<file path="src/rtl/ft245a_device.sv">
// rtl/ft245a_device.sv - FTDI-side model of the FT245 async FIFO protocol
//
// Purpose: answers RD#/WR# strobes from an FT245 async master, driving RXF#,
// TXE# and read data, and bridges the transfers to two internal buffers that
// face the host side as valid/ready streams.
//
// Ports:
//   ft_clk, ft_rstn      clock, synchronous active-low reset
//   ft_rdn, ft_wrn       RD#/WR# from master (asynchronous, synchronized here)
//   ft_din               data from master on writes
//   ft_dout, ft_oe       read data and its drive enable
//   ft_rxfn, ft_txen     RXF# (0 = data to read), TXE# (0 = space to write)
//   h2f_data/valid/ready host -> master stream into the H2F buffer
//   f2h_data/valid/ready master -> host stream out of the F2H buffer
//   h2f_count, f2h_count buffer occupancies
//   proto_err            sticky protocol violation flag
module ft245a_device #(
   parameter int DATA_W         = 8,
   parameter int H2F_DEPTH      = 16,
   parameter int F2H_DEPTH      = 16,
   parameter int RECOVERY_TICKS = 4
) (
   input  logic                         ft_clk,
   input  logic                         ft_rstn,
   input  logic                         ft_rdn,
   input  logic                         ft_wrn,
   input  logic [DATA_W-1:0]            ft_din,
   output logic [DATA_W-1:0]            ft_dout,
   output logic                         ft_oe,
   output logic                         ft_rxfn,
   output logic                         ft_txen,
   input  logic [DATA_W-1:0]            h2f_data,
   input  logic                         h2f_valid,
   output logic                         h2f_ready,
   output logic [DATA_W-1:0]            f2h_data,
   output logic                         f2h_valid,
   input  logic                         f2h_ready,
   output logic [$clog2(H2F_DEPTH):0]   h2f_count,
   output logic [$clog2(F2H_DEPTH):0]   f2h_count,
   output logic                         proto_err
);

   localparam int HAW = $clog2(H2F_DEPTH);
   localparam int FAW = $clog2(F2H_DEPTH);
   localparam int CW  = $clog2(RECOVERY_TICKS) + 1;
   localparam logic [CW-1:0] RECOVER_LOAD = CW'(RECOVERY_TICKS - 1);

   localparam logic [1:0] R_IDLE    = 2'd0;
   localparam logic [1:0] R_ACTIVE  = 2'd1;
   localparam logic [1:0] R_RECOVER = 2'd2;
   localparam logic [1:0] W_IDLE    = 2'd0;
   localparam logic [1:0] W_ACTIVE  = 2'd1;
   localparam logic [1:0] W_RECOVER = 2'd2;

   // ---------------- input synchronizers ----------------
   logic              rd_s1, rd_s2, rd_s3;
   logic              wr_s1, wr_s2, wr_s3;
   logic [DATA_W-1:0] din_s1, din_s2, wr_data;
   logic              rst_done, rd_arm, wr_arm;

   always_ff @(posedge ft_clk) begin
      if (!ft_rstn) begin
         rd_s1    <= 1'b1;
         rd_s2    <= 1'b1;
         rd_s3    <= 1'b1;
         wr_s1    <= 1'b1;
         wr_s2    <= 1'b1;
         wr_s3    <= 1'b1;
         din_s1   <= '0;
         din_s2   <= '0;
         wr_data  <= '0;
         rst_done <= 1'b0;
         rd_arm   <= 1'b0;
         wr_arm   <= 1'b0;
      end else begin
         rd_s1    <= ft_rdn;
         rd_s2    <= rd_s1;
         rd_s3    <= rd_s2;
         wr_s1    <= ft_wrn;
         wr_s2    <= wr_s1;
         wr_s3    <= wr_s2;
         din_s1   <= ft_din;
         din_s2   <= din_s1;
         rst_done <= 1'b1;
         // A strobe held through reset must be seen high along the whole
         // sync pipe (with stage 1 holding a real pin sample) before any of
         // its edges are acted on.
         rd_arm   <= rd_arm | (rst_done & rd_s1 & rd_s2 & rd_s3);
         wr_arm   <= wr_arm | (rst_done & wr_s1 & wr_s2 & wr_s3);
         // Latest data sample taken while WR# was still low.
         if (!wr_s2)
            wr_data <= din_s2;
      end
   end

   logic rd_fall, rd_rise, wr_fall, wr_rise, both_low;
   assign rd_fall  = rd_arm & rd_s3 & ~rd_s2;
   assign rd_rise  = rd_arm & ~rd_s3 & rd_s2;
   assign wr_fall  = wr_arm & wr_s3 & ~wr_s2;
   assign wr_rise  = wr_arm & ~wr_s3 & wr_s2;
   assign both_low = rd_arm & wr_arm & ~rd_s2 & ~wr_s2;

   // ---------------- H2F buffer ----------------
   logic [DATA_W-1:0] h_mem [H2F_DEPTH];
   logic [HAW:0]      h_wptr, h_rptr;
   logic              h_empty, h_full, h_push, h_pop;

   assign h_empty   = (h_wptr == h_rptr);
   assign h_full    = (h_wptr[HAW] != h_rptr[HAW]) &&
                      (h_wptr[HAW-1:0] == h_rptr[HAW-1:0]);
   assign h2f_ready = ~h_full;
   assign h2f_count = h_wptr - h_rptr;
   assign h_push    = h2f_valid & h2f_ready;

   always_ff @(posedge ft_clk) begin
      if (h_push)
         h_mem[h_wptr[HAW-1:0]] <= h2f_data;
   end

   always_ff @(posedge ft_clk) begin
      if (!ft_rstn) begin
         h_wptr <= '0;
         h_rptr <= '0;
      end else begin
         if (h_push) h_wptr <= h_wptr + 1'b1;
         if (h_pop)  h_rptr <= h_rptr + 1'b1;
      end
   end

   // ---------------- F2H buffer with registered head ----------------
   logic [DATA_W-1:0] f_mem [F2H_DEPTH];
   logic [FAW:0]      f_wptr, f_rptr, f_rnext, f_left;
   logic              f_full, f_push, f_pop;

   assign f_full    = (f_wptr[FAW] != f_rptr[FAW]) &&
                      (f_wptr[FAW-1:0] == f_rptr[FAW-1:0]);
   assign f2h_count = f_wptr - f_rptr;
   assign f_pop     = f2h_valid & f2h_ready;
   assign f_rnext   = f_rptr + {{FAW{1'b0}}, f_pop};
   // Words already stored that remain after this cycle's pop; a word pushed
   // this cycle appears at the head one cycle later.
   assign f_left    = f2h_count - {{FAW{1'b0}}, f_pop};

   always_ff @(posedge ft_clk) begin
      if (f_push)
         f_mem[f_wptr[FAW-1:0]] <= wr_data;
   end

   always_ff @(posedge ft_clk) begin
      if (!ft_rstn) begin
         f_wptr    <= '0;
         f_rptr    <= '0;
         f2h_valid <= 1'b0;
         f2h_data  <= '0;
      end else begin
         if (f_push) f_wptr <= f_wptr + 1'b1;
         f_rptr    <= f_rnext;
         f2h_valid <= (f_left != '0);
         f2h_data  <= f_mem[f_rnext[FAW-1:0]];
      end
   end

   // ---------------- read FSM ----------------
   logic [1:0]    r_state;
   logic [CW-1:0] r_cnt;

   assign ft_rxfn = (r_state == R_IDLE) ? h_empty : (r_state == R_RECOVER);
   assign h_pop   = (r_state == R_IDLE) & rd_fall & ~ft_rxfn & ~both_low;

   always_ff @(posedge ft_clk) begin
      if (!ft_rstn) begin
         r_state <= R_IDLE;
         r_cnt   <= '0;
         ft_dout <= '0;
         ft_oe   <= 1'b0;
      end else begin
         case (r_state)
            R_IDLE: begin
               if (h_pop) begin
                  ft_dout <= h_mem[h_rptr[HAW-1:0]];
                  ft_oe   <= 1'b1;
                  r_state <= R_ACTIVE;
               end
            end
            R_ACTIVE: begin
               if (rd_rise) begin
                  ft_oe   <= 1'b0;
                  r_cnt   <= RECOVER_LOAD;
                  r_state <= R_RECOVER;
               end
            end
            R_RECOVER: begin
               if (r_cnt == '0) r_state <= R_IDLE;
               else             r_cnt   <= r_cnt - 1'b1;
            end
            default: r_state <= R_IDLE;
         endcase
      end
   end

   // ---------------- write FSM ----------------
   logic [1:0]    w_state;
   logic [CW-1:0] w_cnt;
   logic          w_start;

   assign ft_txen = (w_state == W_IDLE) ? f_full : (w_state == W_RECOVER);
   assign w_start = (w_state == W_IDLE) & wr_fall & ~ft_txen & ~both_low;
   assign f_push  = (w_state == W_ACTIVE) & wr_rise;

   always_ff @(posedge ft_clk) begin
      if (!ft_rstn) begin
         w_state <= W_IDLE;
         w_cnt   <= '0;
      end else begin
         case (w_state)
            W_IDLE: begin
               if (w_start) w_state <= W_ACTIVE;
            end
            W_ACTIVE: begin
               if (wr_rise) begin
                  w_cnt   <= RECOVER_LOAD;
                  w_state <= W_RECOVER;
               end
            end
            W_RECOVER: begin
               if (w_cnt == '0) w_state <= W_IDLE;
               else             w_cnt   <= w_cnt - 1'b1;
            end
            default: w_state <= W_IDLE;
         endcase
      end
   end

   // ---------------- protocol violations ----------------
   always_ff @(posedge ft_clk) begin
      if (!ft_rstn)
         proto_err <= 1'b0;
      else if (both_low | (rd_fall & ft_rxfn) | (wr_fall & ft_txen))
         proto_err <= 1'b1;
   end

endmodule

</file>
<file path="config.mk">
export PLATFORM = asap7
export DESIGN_NAME = ft245a_device
export DESIGN_NICKNAME = d
export VERILOG_FILES = /design/src/rtl/ft245a_device.sv
export SDC_FILE = /design/constraint.sdc
export NUM_CORES = 1
export LEC_CHECK = 0
export BUFFER_PORTS_ARGS = -buffer_cell BUFx2_ASAP7_75t_R
export CAP_MARGIN = 25
export CORE_MARGIN = 0.75
export CORE_UTILIZATION = 45
export CORNER = TC
export DETAILED_ROUTE_END_ITERATION = 16
export MAX_ROUTING_LAYER = M5
export PLACE_DENSITY_LB_ADDON = 0.15
export SYNTH_ARGS = -nofsm -noshare
export SYNTH_HDL_FRONTEND = slang
export SYNTH_SLANG_ARGS = --single-unit
</file>
<file path="constraint.sdc">
# times in ps, capacitances in fF
create_clock -name ft_clk -period 705 [get_ports ft_clk]
set_clock_uncertainty 15 [all_clocks]
set_input_delay 141 -clock ft_clk [delete_from_list [all_inputs] [get_ports ft_clk]]
set_output_delay 141 -clock ft_clk [all_outputs]
set_load 2 [all_outputs]
</file>
### Yosys cells after proc, flatten, opt, wreduce, memory -nomap -nowiden

Memory sizes are Yosys's and may differ from the RTL's. A register that Yosys moved wholly into a read port is not among the register bits.
Cells that the tools add are included.
W data, S select, Z words.

* reductions and logical operators: 18
* multiplexer cells: 24
* add/sub/neg operators: 9
* bitwise operators: 40
* equality and inequality tests: 17

Operators by type and width (count)
* $and A1 B1 Y1: 28
* $add A5 B1 Y5 const B: 3
* $reduce_and A3 Y1: 5
* $mux W2: 6
* $mux W3: 4
* $ne A2 B2 Y1 const B: 6
* $pmux W2 S3: 2
* $pmux W3 S2: 2
* $sub A5 B5 Y5: 2
* $mux W1: 9
* $eq A4 B4 Y1: 2
* $not A1 Y1: 8
* $logic_not A3 Y1: 2
* $reduce_bool A2 Y1: 3
* $sub A3 B1 Y3 const B: 2
* $add A5 B1 Y5: 1
* $eq A5 B5 Y1: 1
* $reduce_bool A5 Y1: 1
* $sub A5 B1 Y5: 1
* $eq A2 B1 Y1 const B: 2
* $eq A2 B2 Y1 const B: 2
* $logic_not A2 Y1: 2
* $ne A2 B1 Y1 const B: 2
* $or A1 B1 Y1: 4
* other kinds (5): 8

* memories kept: 2
* word-level logic and storage cells: 133
* memory bits (writable): 256
* output and inout bits: 32
* bits in registers: 66

Memories
* f_mem: words 16, bits a word 8, rd ports 1, clocked after memory_dff 1, write ports 1, line 131 `logic [DATA_W-1:0] f_mem [F2H_DEPTH];`
* h_mem: words 16, bits a word 8, rd ports 1, clocked after memory_dff 1, write ports 1, line 104 `logic [DATA_W-1:0] h_mem [H2F_DEPTH];`

### Logic depth before layout (Yosys ltp)

Gate-level depths: netlist of run 1.

* depth in word-level cells: 8
* mapped depth: 11
* gate-level depth less buffers: 8

### Worst setup path after synthesis of run 1

Ideal clock, no wire load.

* path kind: register to output
* start point: register h_rptr[0]
* end point: output port h2f_count[4]
* setup slack: 248.7 ps
* cell stages (with the launch flop): 9
* path buffers: 2
* data arrival time: 300.3 ps
* cell sequence: DFFHQNx1 -> INVx1 -> BUFx2 -> BUFx2 -> AND2x2 -> FAx1 -> MAJx2 -> MAJx2 -> XOR2x2

* longest elaborated chain between the ends: 1

RTL lines
* from (decl): line 105 `logic [HAW:0] h_wptr, h_rptr;`
* from (signal assigned): line 126 `if (h_pop) h_rptr <= h_rptr + 1'b1;`
* $sub A5 B5 Y5: line 112 `assign h2f_count = h_wptr - h_rptr;`
* to (decl): line 38 `output logic [$clog2(H2F_DEPTH):0] h2f_count,`

No other way between the ends.

### Worst setup path in the final report of run 1

* start point: register f_rptr[1]
* end point: output port f2h_count[4]

* longest elaborated chain between the ends: 1

RTL lines
* from (decl): line 132 `logic [FAW:0] f_wptr, f_rptr, f_rnext, f_left;`
* from (signal assigned): line 157 `f_rptr <= f_rnext;`
* $sub A5 B5 Y5: line 137 `assign f2h_count = f_wptr - f_rptr;`
* to (decl): line 39 `output logic [$clog2(F2H_DEPTH):0] f2h_count,`

No other way between the ends.

==> impl_metrics.py, run 1 <==
metrics = {
    "clock_tree": {
        "htree_levels": 1,
        "cts.sinks": 338,
        "cts_buffer_depth": 3,
        "cts_setup_buffers": 0,
        "numCtsBuffers": 20,
        "hold_buffers": 0,
        "clk_pin_slew_ps": 17,
        "cts_resized": 0,
        "clkLatencyLatePin_ps": 93,
        "root_buffer": "BUFx8",
        "cts_tree": "done",
    },
    "drt": {
        "drtAntennaViolNets": 0,
        "vias": 15300,
        "drcViolationCount": 0,
        "totalWireLength_mm": 5.09,
        "wl_per_cell_um": 2.64,
        "drtIter0Drc": 301,
        "vias_per_cell": 7.95,
        "drt_first_pass_iters": 3,
    },
    "critical_path": {
        "critPathKind": "flop to output port",
        "worst-path-max-fanout": 34,
        "critical-path-max-stage-delay_ps": 121,
        "crit_top_cell": "MAJx2",
        "crit_path_end_kind": "output port",
        "crit_arrival_ps": 429,
        "path_cells": "INVx1 > FAx1 > MAJx2 > MAJx2 > XOR2x2 > BUFx2",
        "crit_slowest_cell": "DFFHQNx2",
        "required_ps": 549,
        "start_kind": "flop",
    },
    "synth": {
        "synth_nets": 1825,
        "synth_cell_types": 41,
        "syn_area_per_cell_um2": 0.131,
        "synth_area_um2": 235,
        "synth-seq-cells": 338,
        "yosys_warnings": 1,
        "ys_seq_area_frac": 0.420,
        "synthCells": 1799,
    },
    "final_layout": {
        "nets": 1770,
        "layout-drive-gt1-share": 0.308,
        "n_antenna_cell": 0,
        "mostFrequentLayoutCell": "DFFHQNx1",
        "area_growth_pct": 3.23,
        "layout_common_cells": "DFFHQNx1, NAND2x1, OA21x2, AO21x1, INVx1",
        "fillers": 2543,
    },
    "global_routing": {
        "grt_max_degree": 84,
        "grt_use_total": 0.133,
        "grt_pass1_wl_mm": 7.65,
        "grt_pass1_vias": 13400,
        "grt.overflow.total": 0,
    },
    "floorplanning": {
        "core_area_um2": 518,
        "die_y_um": 24.3,
        "rows": 84,
        "pin_count": 54,
        "die_w_um": 24.3,
        "die_area_um2": 593,
        "start_util": 0.454,
    },
    "sta": {
        "tightest_slew_ps": 250,
        "fin_crit_sh": 0.830,
        "fin_crit_ps": 585,
        "finalSetupViolations": 0,
        "slew-limit-headroom": 0.220,
        "tns_ps": 0,
        "rsz0062_at_grt": "false",
        "slew_violations": 0,
        "hold_viol": 0,
        "fmax_mhz": 1710,
    },
    "power_and_ir_drop": {
        "p_total_mw": 1.33,
        "leakagePower_nw": 240,
        "powerDensity_mw_per_mm2": 5490,
        "irDropWorstVdd_uv": 2090,
    },
    "placed_design": {
        "hpwl_mm": 3.35,
        "port_buffers": 53,
        "gp_congestion": 0.630,
    },
    "status": {
        "outcome": "finished clean",
    },
    "worst_hold_path": {
        "hold_class": "flop to flop",
    },
    "flow_run": {
        "cap_violations": 0,
    },
}
-- metrics by stage --
| stage | setup slack [ps] | cells | utilization | instance area [um2] | hold slack (ps) |
|---|---|---|---|---|---|
| 6_report | 120 | 1926 | 0.468 | 243 | 31.1 |
| 5_1_grt | 105 | 1926 | 0.468 | 243 | 33.8 |
| 4_1_cts | 119 | 1926 | 0.468 | 243 | 31.2 |
| 3_5_place_dp | 220 | 1890 | 0.451 | 234 | 34.3 |
| 3_3_place_gp | 223 | 1890 | 0.451 | 234 | 34.0 |
| 2_1_floorplan | 249 | 1799 | - | 235 | 33.9 |
-- layout make-up --
type / count / area (um2) / area share
Multi-Input combinational cell: 1184 / 119 / 0.492
Sequential cell: 338 / 98.6 / 0.407
Clock buffer: 31 / 8.19 / 0.0338
Inverter: 136 / 5.95 / 0.0245
Tap cell: 168 / 4.90 / 0.0202
Timing Repair Buffer: 64 / 4.88 / 0.0201
Clock inverter: 5 / 0.671 / 0.00277
-- report_power, final --
part	leakage, nW	total [mW]	switching, mW	internal, mW
sequential	73.6	0.657	0.0286	0.628
clock	13.2	0.454	0.207	0.246
combinational	153	0.220	0.104	0.117
total	240	1.33	0.340	0.991
-- cells in the mapped netlist, drive strengths merged --
cell type / number / area [um2]
INV: 136 / 5.95
OR3: 59 / 5.16
XOR2: 14 / 2.26
OA211: 98 / 11.4
AO22: 7 / 0.919
AND5: 2 / 0.408
NAND2: 215 / 18.8
OR5: 3 / 0.350
OA21: 183 / 18.7
BUF: 141 / 11.1
DFFHQN: 338 / 98.6
AND3: 41 / 3.59
NOR2: 131 / 11.5
NAND3: 1 / 0.292
OR2: 9 / 0.787
AOI221: 5 / 1.02
AND4: 10 / 1.02
AOI22: 1 / 0.146
OA222: 7 / 1.22
AND2: 77 / 6.79
AO221: 16 / 2.33
OAI22: 20 / 2.92
AOI21: 11 / 1.28
FA: 4 / 0.816
XNOR2: 12 / 1.92
AO21: 181 / 15.9
AO32: 6 / 0.700
OA221: 1 / 0.233
OR4: 12 / 1.24
OAI21: 25 / 2.92
OA22: 29 / 4.23
MAJ: 4 / 0.525
-- flip-flops by register name, indices dropped and copies added (netlist names), 2 cells and up --
register and cells:
f_mem 128, h_mem 128, din_s1 8, din_s2 8
f2h_data 8, ft_dout 8, wr_data 8, f_rptr 5
f_wptr 5, h_rptr 5, h_wptr 5, r_cnt 3
w_cnt 3, r_state 2, w_state 2
-- worst max-delay path, delay by kind of cell, from the launching register on --
kind	cells	cell delay, ps
xor gates and xnor gates	1	36
adders and majority gates	3	101
DFF	1	121
buffers and inverters	2	70
-- layer usage --
| metal | GRT usage | vias up | wire, um |
|---|---|---|---|
| M1 | - | 5998 | - |
| M2 | 0.241 | 8703 | 2110 |
| M3 | 0.224 | 543 | 2640 |
| M4 | 0.0139 | 68 | 256 |
| M5 | 0.0117 | 0 | 78 |
| M6 | - | 0 | 0 |
| M7 | - | - | 0 |
-- worst paths after layout --
| check | start | end | slack (ps) | depth (start not counted) |
|---|---|---|---|---|
| worst max-delay path | f_rptr[1] | f2h_count[4] | 120 | 6 |
| worst min-delay path | din_s1[2] | din_s2[2] | 31 | 1 |
| worst max register to register | f_rptr[1] | f2h_data[1] | 221 | 6 |
| worst min register to register | din_s1[2] | din_s2[2] | 31 | 1 |
-- logic make-up (layout without fill, tap and decap cells) --
family,Yosys count,after routing,synth area share
AO/OA/AOI/OAI,590,590,0.272
XOR/XNOR,26,26,0.0178
adder cells (fa/ha/maj),8,8,0.00571
buffers and inverters,277,236,0.0726
flip-flops,338,338,0.420
AND/OR/NAND/NOR,560,560,0.212
(Power assumes the default switching activity.)
==> run 2: changes to the inputs <==
Clock period 705 ps to 550 ps, I/O delays scaled along.
==> run 2 against run 1 <==
Net effect: first-iteration DRC count is 9.3% higher; via count hardly changed; die area stayed put; utilization is 0.12 points higher; critical path depth stayed put; wire length hardly changed; register-to-register slack worse by 79 ps; largest cell class unchanged; cell count is 0.42% higher; non-clock buffer count is 8 higher; final area is 0.26% higher; power is 28% higher; combinational power is 28% higher; largest power group unchanged.
==> impl_metrics.py, run 2 (synthesized netlist as in run 1, its figures left out) <==
metrics = {
    "drt": {
        "wl_per_cell_um": 2.63,
        "totalWireLength_mm": 5.09,
        "drcViolationCount": 0,
        "drt_first_pass_iters": 4,
        "vias": 15300,
        "drtIter0Drc": 329,
        "vias_per_cell": 7.92,
        "drtAntennaViolNets": 0,
    },
    "final_layout": {
        "area_growth_pct": 3.50,
        "layout.cells.non_filler": 1934,
        "layout_common_cells": "DFFHQNx1, NAND2x1, OA21x2, AO21x1, INVx1",
        "layout-drive-gt1-share": 0.311,
        "mostFrequentLayoutCell": "DFFHQNx1",
        "fillers": 2562,
        "nets": 1778,
        "n_antenna_cell": 0,
        "finish.utilization": 0.469,
    },
    "worst_hold_path": {
        "min-delay-start": "ft_din[7]",
        "min_delay_path_depth": 2,
        "hold_end": "din_s1[7]",
        "hold_class": "primary input to flop",
    },
    "global_routing": {
        "grt_pass1_wl_mm": 7.65,
        "grt.overflow.total": 0,
        "grt_use_total": 0.133,
        "grt_max_degree": 83,
        "grt_pass1_vias": 13600,
    },
    "sta": {
        "rsz0062_at_grt": "false",
        "tightest_slew_ps": 183,
        "fmax_mhz": 1910,
        "slew-limit-headroom": 0.429,
        "timing.final.ws_setup_ps": 25.8,
        "fin_crit_sh": 0.953,
        "finalSetupViolations": 0,
        "fin_crit_ps": 524,
        "slew_violations": 0,
        "tns_ps": 0,
        "hold_viol": 0,
    },
    "placed_design": {
        "dpl.cell_count": 1898,
        "port_buffers": 53,
        "gp_congestion": 0.639,
        "pre_cts_ws_ps": 122,
        "hpwl_mm": 3.34,
    },
    "critical_path": {
        "required_ps": 425,
        "crit_arrival_ps": 399,
        "reg2reg_from": "f_rptr[0]",
        "crit_path_end_kind": "output port",
        "start_kind": "flop",
        "r2r_end": "f2h_data[4]",
        "critPathKind": "flop to output port",
        "rrSetupSlack_ps": 142,
        "r2r_cells": 7,
        "worst-path-max-fanout": 23,
    },
    "power_and_ir_drop": {
        "intPower_mw": 1.27,
        "switchingPower_mw": 0.431,
        "switching_share": 0.253,
        "leakagePower_nw": 242,
        "irDropWorstVdd_uv": 2430,
        "powerDensity_mw_per_mm2": 7010,
        "seq_power_share": 0.492,
        "p_total_mw": 1.71,
        "clkPwrFrac": 0.343,
        "p_comb_frac": 0.165,
    },
    "clock_tree": {
        "cts_setup_buffers": 0,
        "numCtsBuffers": 20,
        "cts.sinks": 338,
        "cts_resized": 0,
        "hold_buffers": 0,
        "clkLatencyLatePin_ps": 92,
        "cts_buffer_depth": 3,
        "clk_pin_slew_ps": 18,
        "htree_levels": 1,
        "root_buffer": "BUFx8",
        "cts_tree": "done",
    },
    "floorplanning": {
        "pin_count": 54,
        "core_area_um2": 518,
        "die_y_um": 24.3,
        "rows": 84,
        "die_w_um": 24.3,
        "die_area_um2": 593,
        "start_util": 0.454,
    },
    "flow_run": {
        "cap_violations": 0,
    },
    "status": {
        "outcome": "finished clean",
    },
}
==> run 2: cell count changes in the layout (fill, tap and decap cells not counted), sizes merged <==
cell / previous run / this run
BUF: 95 / 105
INV: 140 / 139
CKINVDC: 1 / 0
==> run 2: layer usage <==
layer  GRT usage  vias to the layer above  routed length [um]
M3         0.224                      558                2600
M6             -                        0                   0
M5        0.0127                        0                  91
M1             -                     6014                   -
M7             -                        -                   0
M4        0.0145                       84                 255
M2         0.240                     8663                2140
==> run 2: area by class of cell <==
class / instances / area, um2 / share of cell area
clock buffers: 33 / 8.38 / 0.0345
clock inverters: 3 / 0.365 / 0.00150
inverters: 136 / 5.95 / 0.0245
multi-input cells: 1184 / 119 / 0.491
flip-flops and latches: 338 / 98.6 / 0.406
well taps: 168 / 4.90 / 0.0201
repair buffers: 72 / 5.64 / 0.0232
==> run 2: power by group through the flow <==
stage,sequential (mW),combinational [mW],clock (mW)
floorplan,0.860,0.247,0
global placement,0.865,0.279,0
detailed placement,0.865,0.279,0
CTS,0.841,0.281,0.590
global route,0.841,0.294,0.611
finish,0.839,0.281,0.585
==> run 2: worst max-delay path: stages (launching register included) <==
cell	delay, ps
DFFHQNx2	101
INVx1	41
FAx1	41
MAJx2	39
MAJx2	29
XOR2x2	33
BUFx2	20
==> run 2: worst max-delay path by stage <==
stage                         start           end  slack [ps]  cells past startpoint
after detailed placement  h_rptr[1]  h2f_count[4]         122                      6
final                     h_rptr[1]  h2f_count[4]          26                      6
after CTS                 h_rptr[1]  h2f_count[4]          20                      6
after floorplan           h_rptr[0]  h2f_count[4]         125                      8
after global placement    h_rptr[1]  h2f_count[4]         123                      6
after global routing      h_rptr[1]  h2f_count[4]          12                      6
==> run 2: stage by stage <==
step / cell area (um2) / hold WS (ps)
finish: 243 / 20.7
detailed placement: 234 / 34.1
global placement: 234 / 34.0
CTS: 243 / 16.5
floorplan: 235 / 33.9
global route: 243 / 15.1
==> run 3: changes to the inputs <==
Settings changed: CELL_PAD_IN_SITES_DETAIL_PLACEMENT from default to 0, CELL_PAD_IN_SITES_GLOBAL_PLACEMENT from default to 2, CORE_UTILIZATION 45 to 42, PLACE_DENSITY_LB_ADDON 0.15 to 0.1, REMOVE_ABC_BUFFERS from default to 1.
==> run 3 against run 2 <==
Net effect: sequential share of layout area is essentially flat; combinational power is essentially flat; register-to-register slack lost 26 ps; power shrank 1.5%; global-route usage shrank 0.11 points.
==> impl_metrics.py, run 3 (synthesized netlist as in run 1, its figures left out) <==
metrics = {
    "power_and_ir_drop": {
        "clkPwrFrac": 0.331,
        "p_comb_frac": 0.168,
        "seq_power_share": 0.501,
        "switching_share": 0.260,
        "leakagePower_nw": 240,
        "switchingPower_mw": 0.437,
        "intPower_mw": 1.24,
        "powerDensity_mw_per_mm2": 6910,
        "irDropWorstVdd_uv": 2160,
    },
    "floorplanning": {
        "start_util": 0.424,
        "pin_count": 54,
        "core_area_um2": 554,
        "die_area_um2": 633,
        "rows": 87,
        "die_w_um": 25.2,
        "die_y_um": 25.2,
    },
    "clock_tree": {
        "cts.sinks": 338,
        "clk_pin_slew_ps": 18,
        "cts_buffer_depth": 3,
        "clkLatencyLatePin_ps": 92,
        "hold_buffers": 0,
        "cts_setup_buffers": 0,
        "cts_resized": 0,
        "cts_tree": "done",
        "numCtsBuffers": 20,
        "root_buffer": "BUFx8",
        "htree_levels": 1,
    },
    "sta": {
        "fin_crit_sh": 0.932,
        "fin_crit_ps": 512,
        "finalSetupViolations": 0,
        "rsz0062_at_grt": "false",
        "tns_ps": 0,
        "whs_ps": 21.3,
        "hold_viol": 0,
        "fmax_mhz": 1950,
        "slew-limit-headroom": 0.333,
        "slew_violations": 0,
        "tightest_slew_ps": 214,
    },
    "status": {
        "outcome": "finished clean",
    },
    "drt": {
        "drt_first_pass_iters": 4,
        "totalWireLength_mm": 5.47,
        "vias_per_cell": 7.96,
        "vias": 15400,
        "drtAntennaViolNets": 0,
        "drcViolationCount": 0,
        "wl_per_cell_um": 2.82,
        "drtIter0Drc": 348,
    },
    "critical_path": {
        "crit_top_cell": "MAJx2",
        "crit_slowest_cell": "DFFHQNx2",
        "start_kind": "flop",
        "critPathKind": "flop to output port",
        "worst-path-max-fanout": 20,
        "path_cells": "INVx1 > FAx1 > MAJx2 > MAJx2 > XOR2x2 > BUFx2",
        "critical-path-max-stage-delay_ps": 100,
        "rrSetupSlack_ps": 117,
        "r2r_cells": 8,
        "required_ps": 425,
        "crit_path_end_kind": "output port",
        "crit_arrival_ps": 388,
    },
    "final_layout": {
        "final-seq-area_um2": 98.6,
        "layout_common_cells": "DFFHQNx1, NAND2x1, OA21x2, AO21x1, INVx1",
        "multi_input_area_um2": 119,
        "layout-drive-gt1-share": 0.310,
        "n_antenna_cell": 0,
        "nets": 1776,
        "area_growth_pct": 3.49,
        "fillers": 2666,
        "mostFrequentLayoutCell": "DFFHQNx1",
    },
    "worst_hold_path": {
        "hold_class": "primary input to flop",
        "min_delay_path_depth": 2,
    },
    "global_routing": {
        "grt_pass1_wl_mm": 8.06,
        "grt.overflow.total": 0,
        "grt_max_degree": 57,
        "grt_pass1_vias": 13400,
        "grt_use_total": 0.132,
    },
    "flow_run": {
        "cap_violations": 0,
    },
    "placed_design": {
        "hpwl_mm": 3.62,
        "gp_congestion": 0.664,
        "port_buffers": 53,
    },
}
## run 3: cell count changes in the layout (fill, tap and decap cells not counted), sizes merged
| cell | previous run | this run |
|---|---|---|
| BUF | 105 | 98 |
| CKINVDC | 0 | 3 |
| INV | 139 | 140 |
## run 3: worst paths after layout
kind,to,from
worst min-delay path,din_s1[2],ft_din[2]
worst max-delay path,f2h_count[4],f_rptr[1]
worst min register to register,rd_s2,rd_s1
worst max register to register,f2h_data[1],f_rptr[0]
## run 3: stage by stage
stage	instance area, um2	cells	util	total power, mW	worst slack, ps
2_1_floorplan	224	1658	-	1.09	-226
3_5_place_dp	234	1902	0.423	1.15	122
3_3_place_gp	234	1902	0.423	1.15	132
6_report	243	1937	0.439	1.68	37.5
5_1_grt	243	1937	0.439	1.72	22.0
4_1_cts	243	1937	0.439	1.69	32.3
## run 3: area by class of cell
| class | count | area share |
|---|---|---|
| multi-input combinational | 1184 | 0.491 |
| sequential | 338 | 0.406 |
| clock buffer | 28 | 0.0304 |
| inverter | 136 | 0.0245 |
| timing repair buffer | 70 | 0.0225 |
| tap | 174 | 0.0209 |
| clock inverter | 7 | 0.00546 |
## run 3: per-layer routing
metal | GRT usage | vias up | wire length (um)
M1 | - | 6008 | -
M2 | 0.238 | 8755 | 2320
M3 | 0.223 | 568 | 2840
M4 | 0.0126 | 78 | 221
M5 | 0.0128 | 0 | 90
M6 | - | 0 | 0
M7 | - | - | 0
## run 3: worst max-delay path, delay by kind of cell (launching register included)
kind	cells	cell delay (ps)
buf+inv	2	59
xor+xnor	1	35
fa+ha+maj	3	100
flops	1	100
## run 3: power groups by stage
stage | Sequential [mW] | Clock [mW] | Combinational (mW)
2_1_floorplan | 0.865 | 0 | 0.226
3_3_place_gp | 0.866 | 0 | 0.280
3_5_place_dp | 0.866 | 0 | 0.280
4_1_cts | 0.842 | 0.565 | 0.282
5_1_grt | 0.842 | 0.586 | 0.295
6_report | 0.841 | 0.556 | 0.282
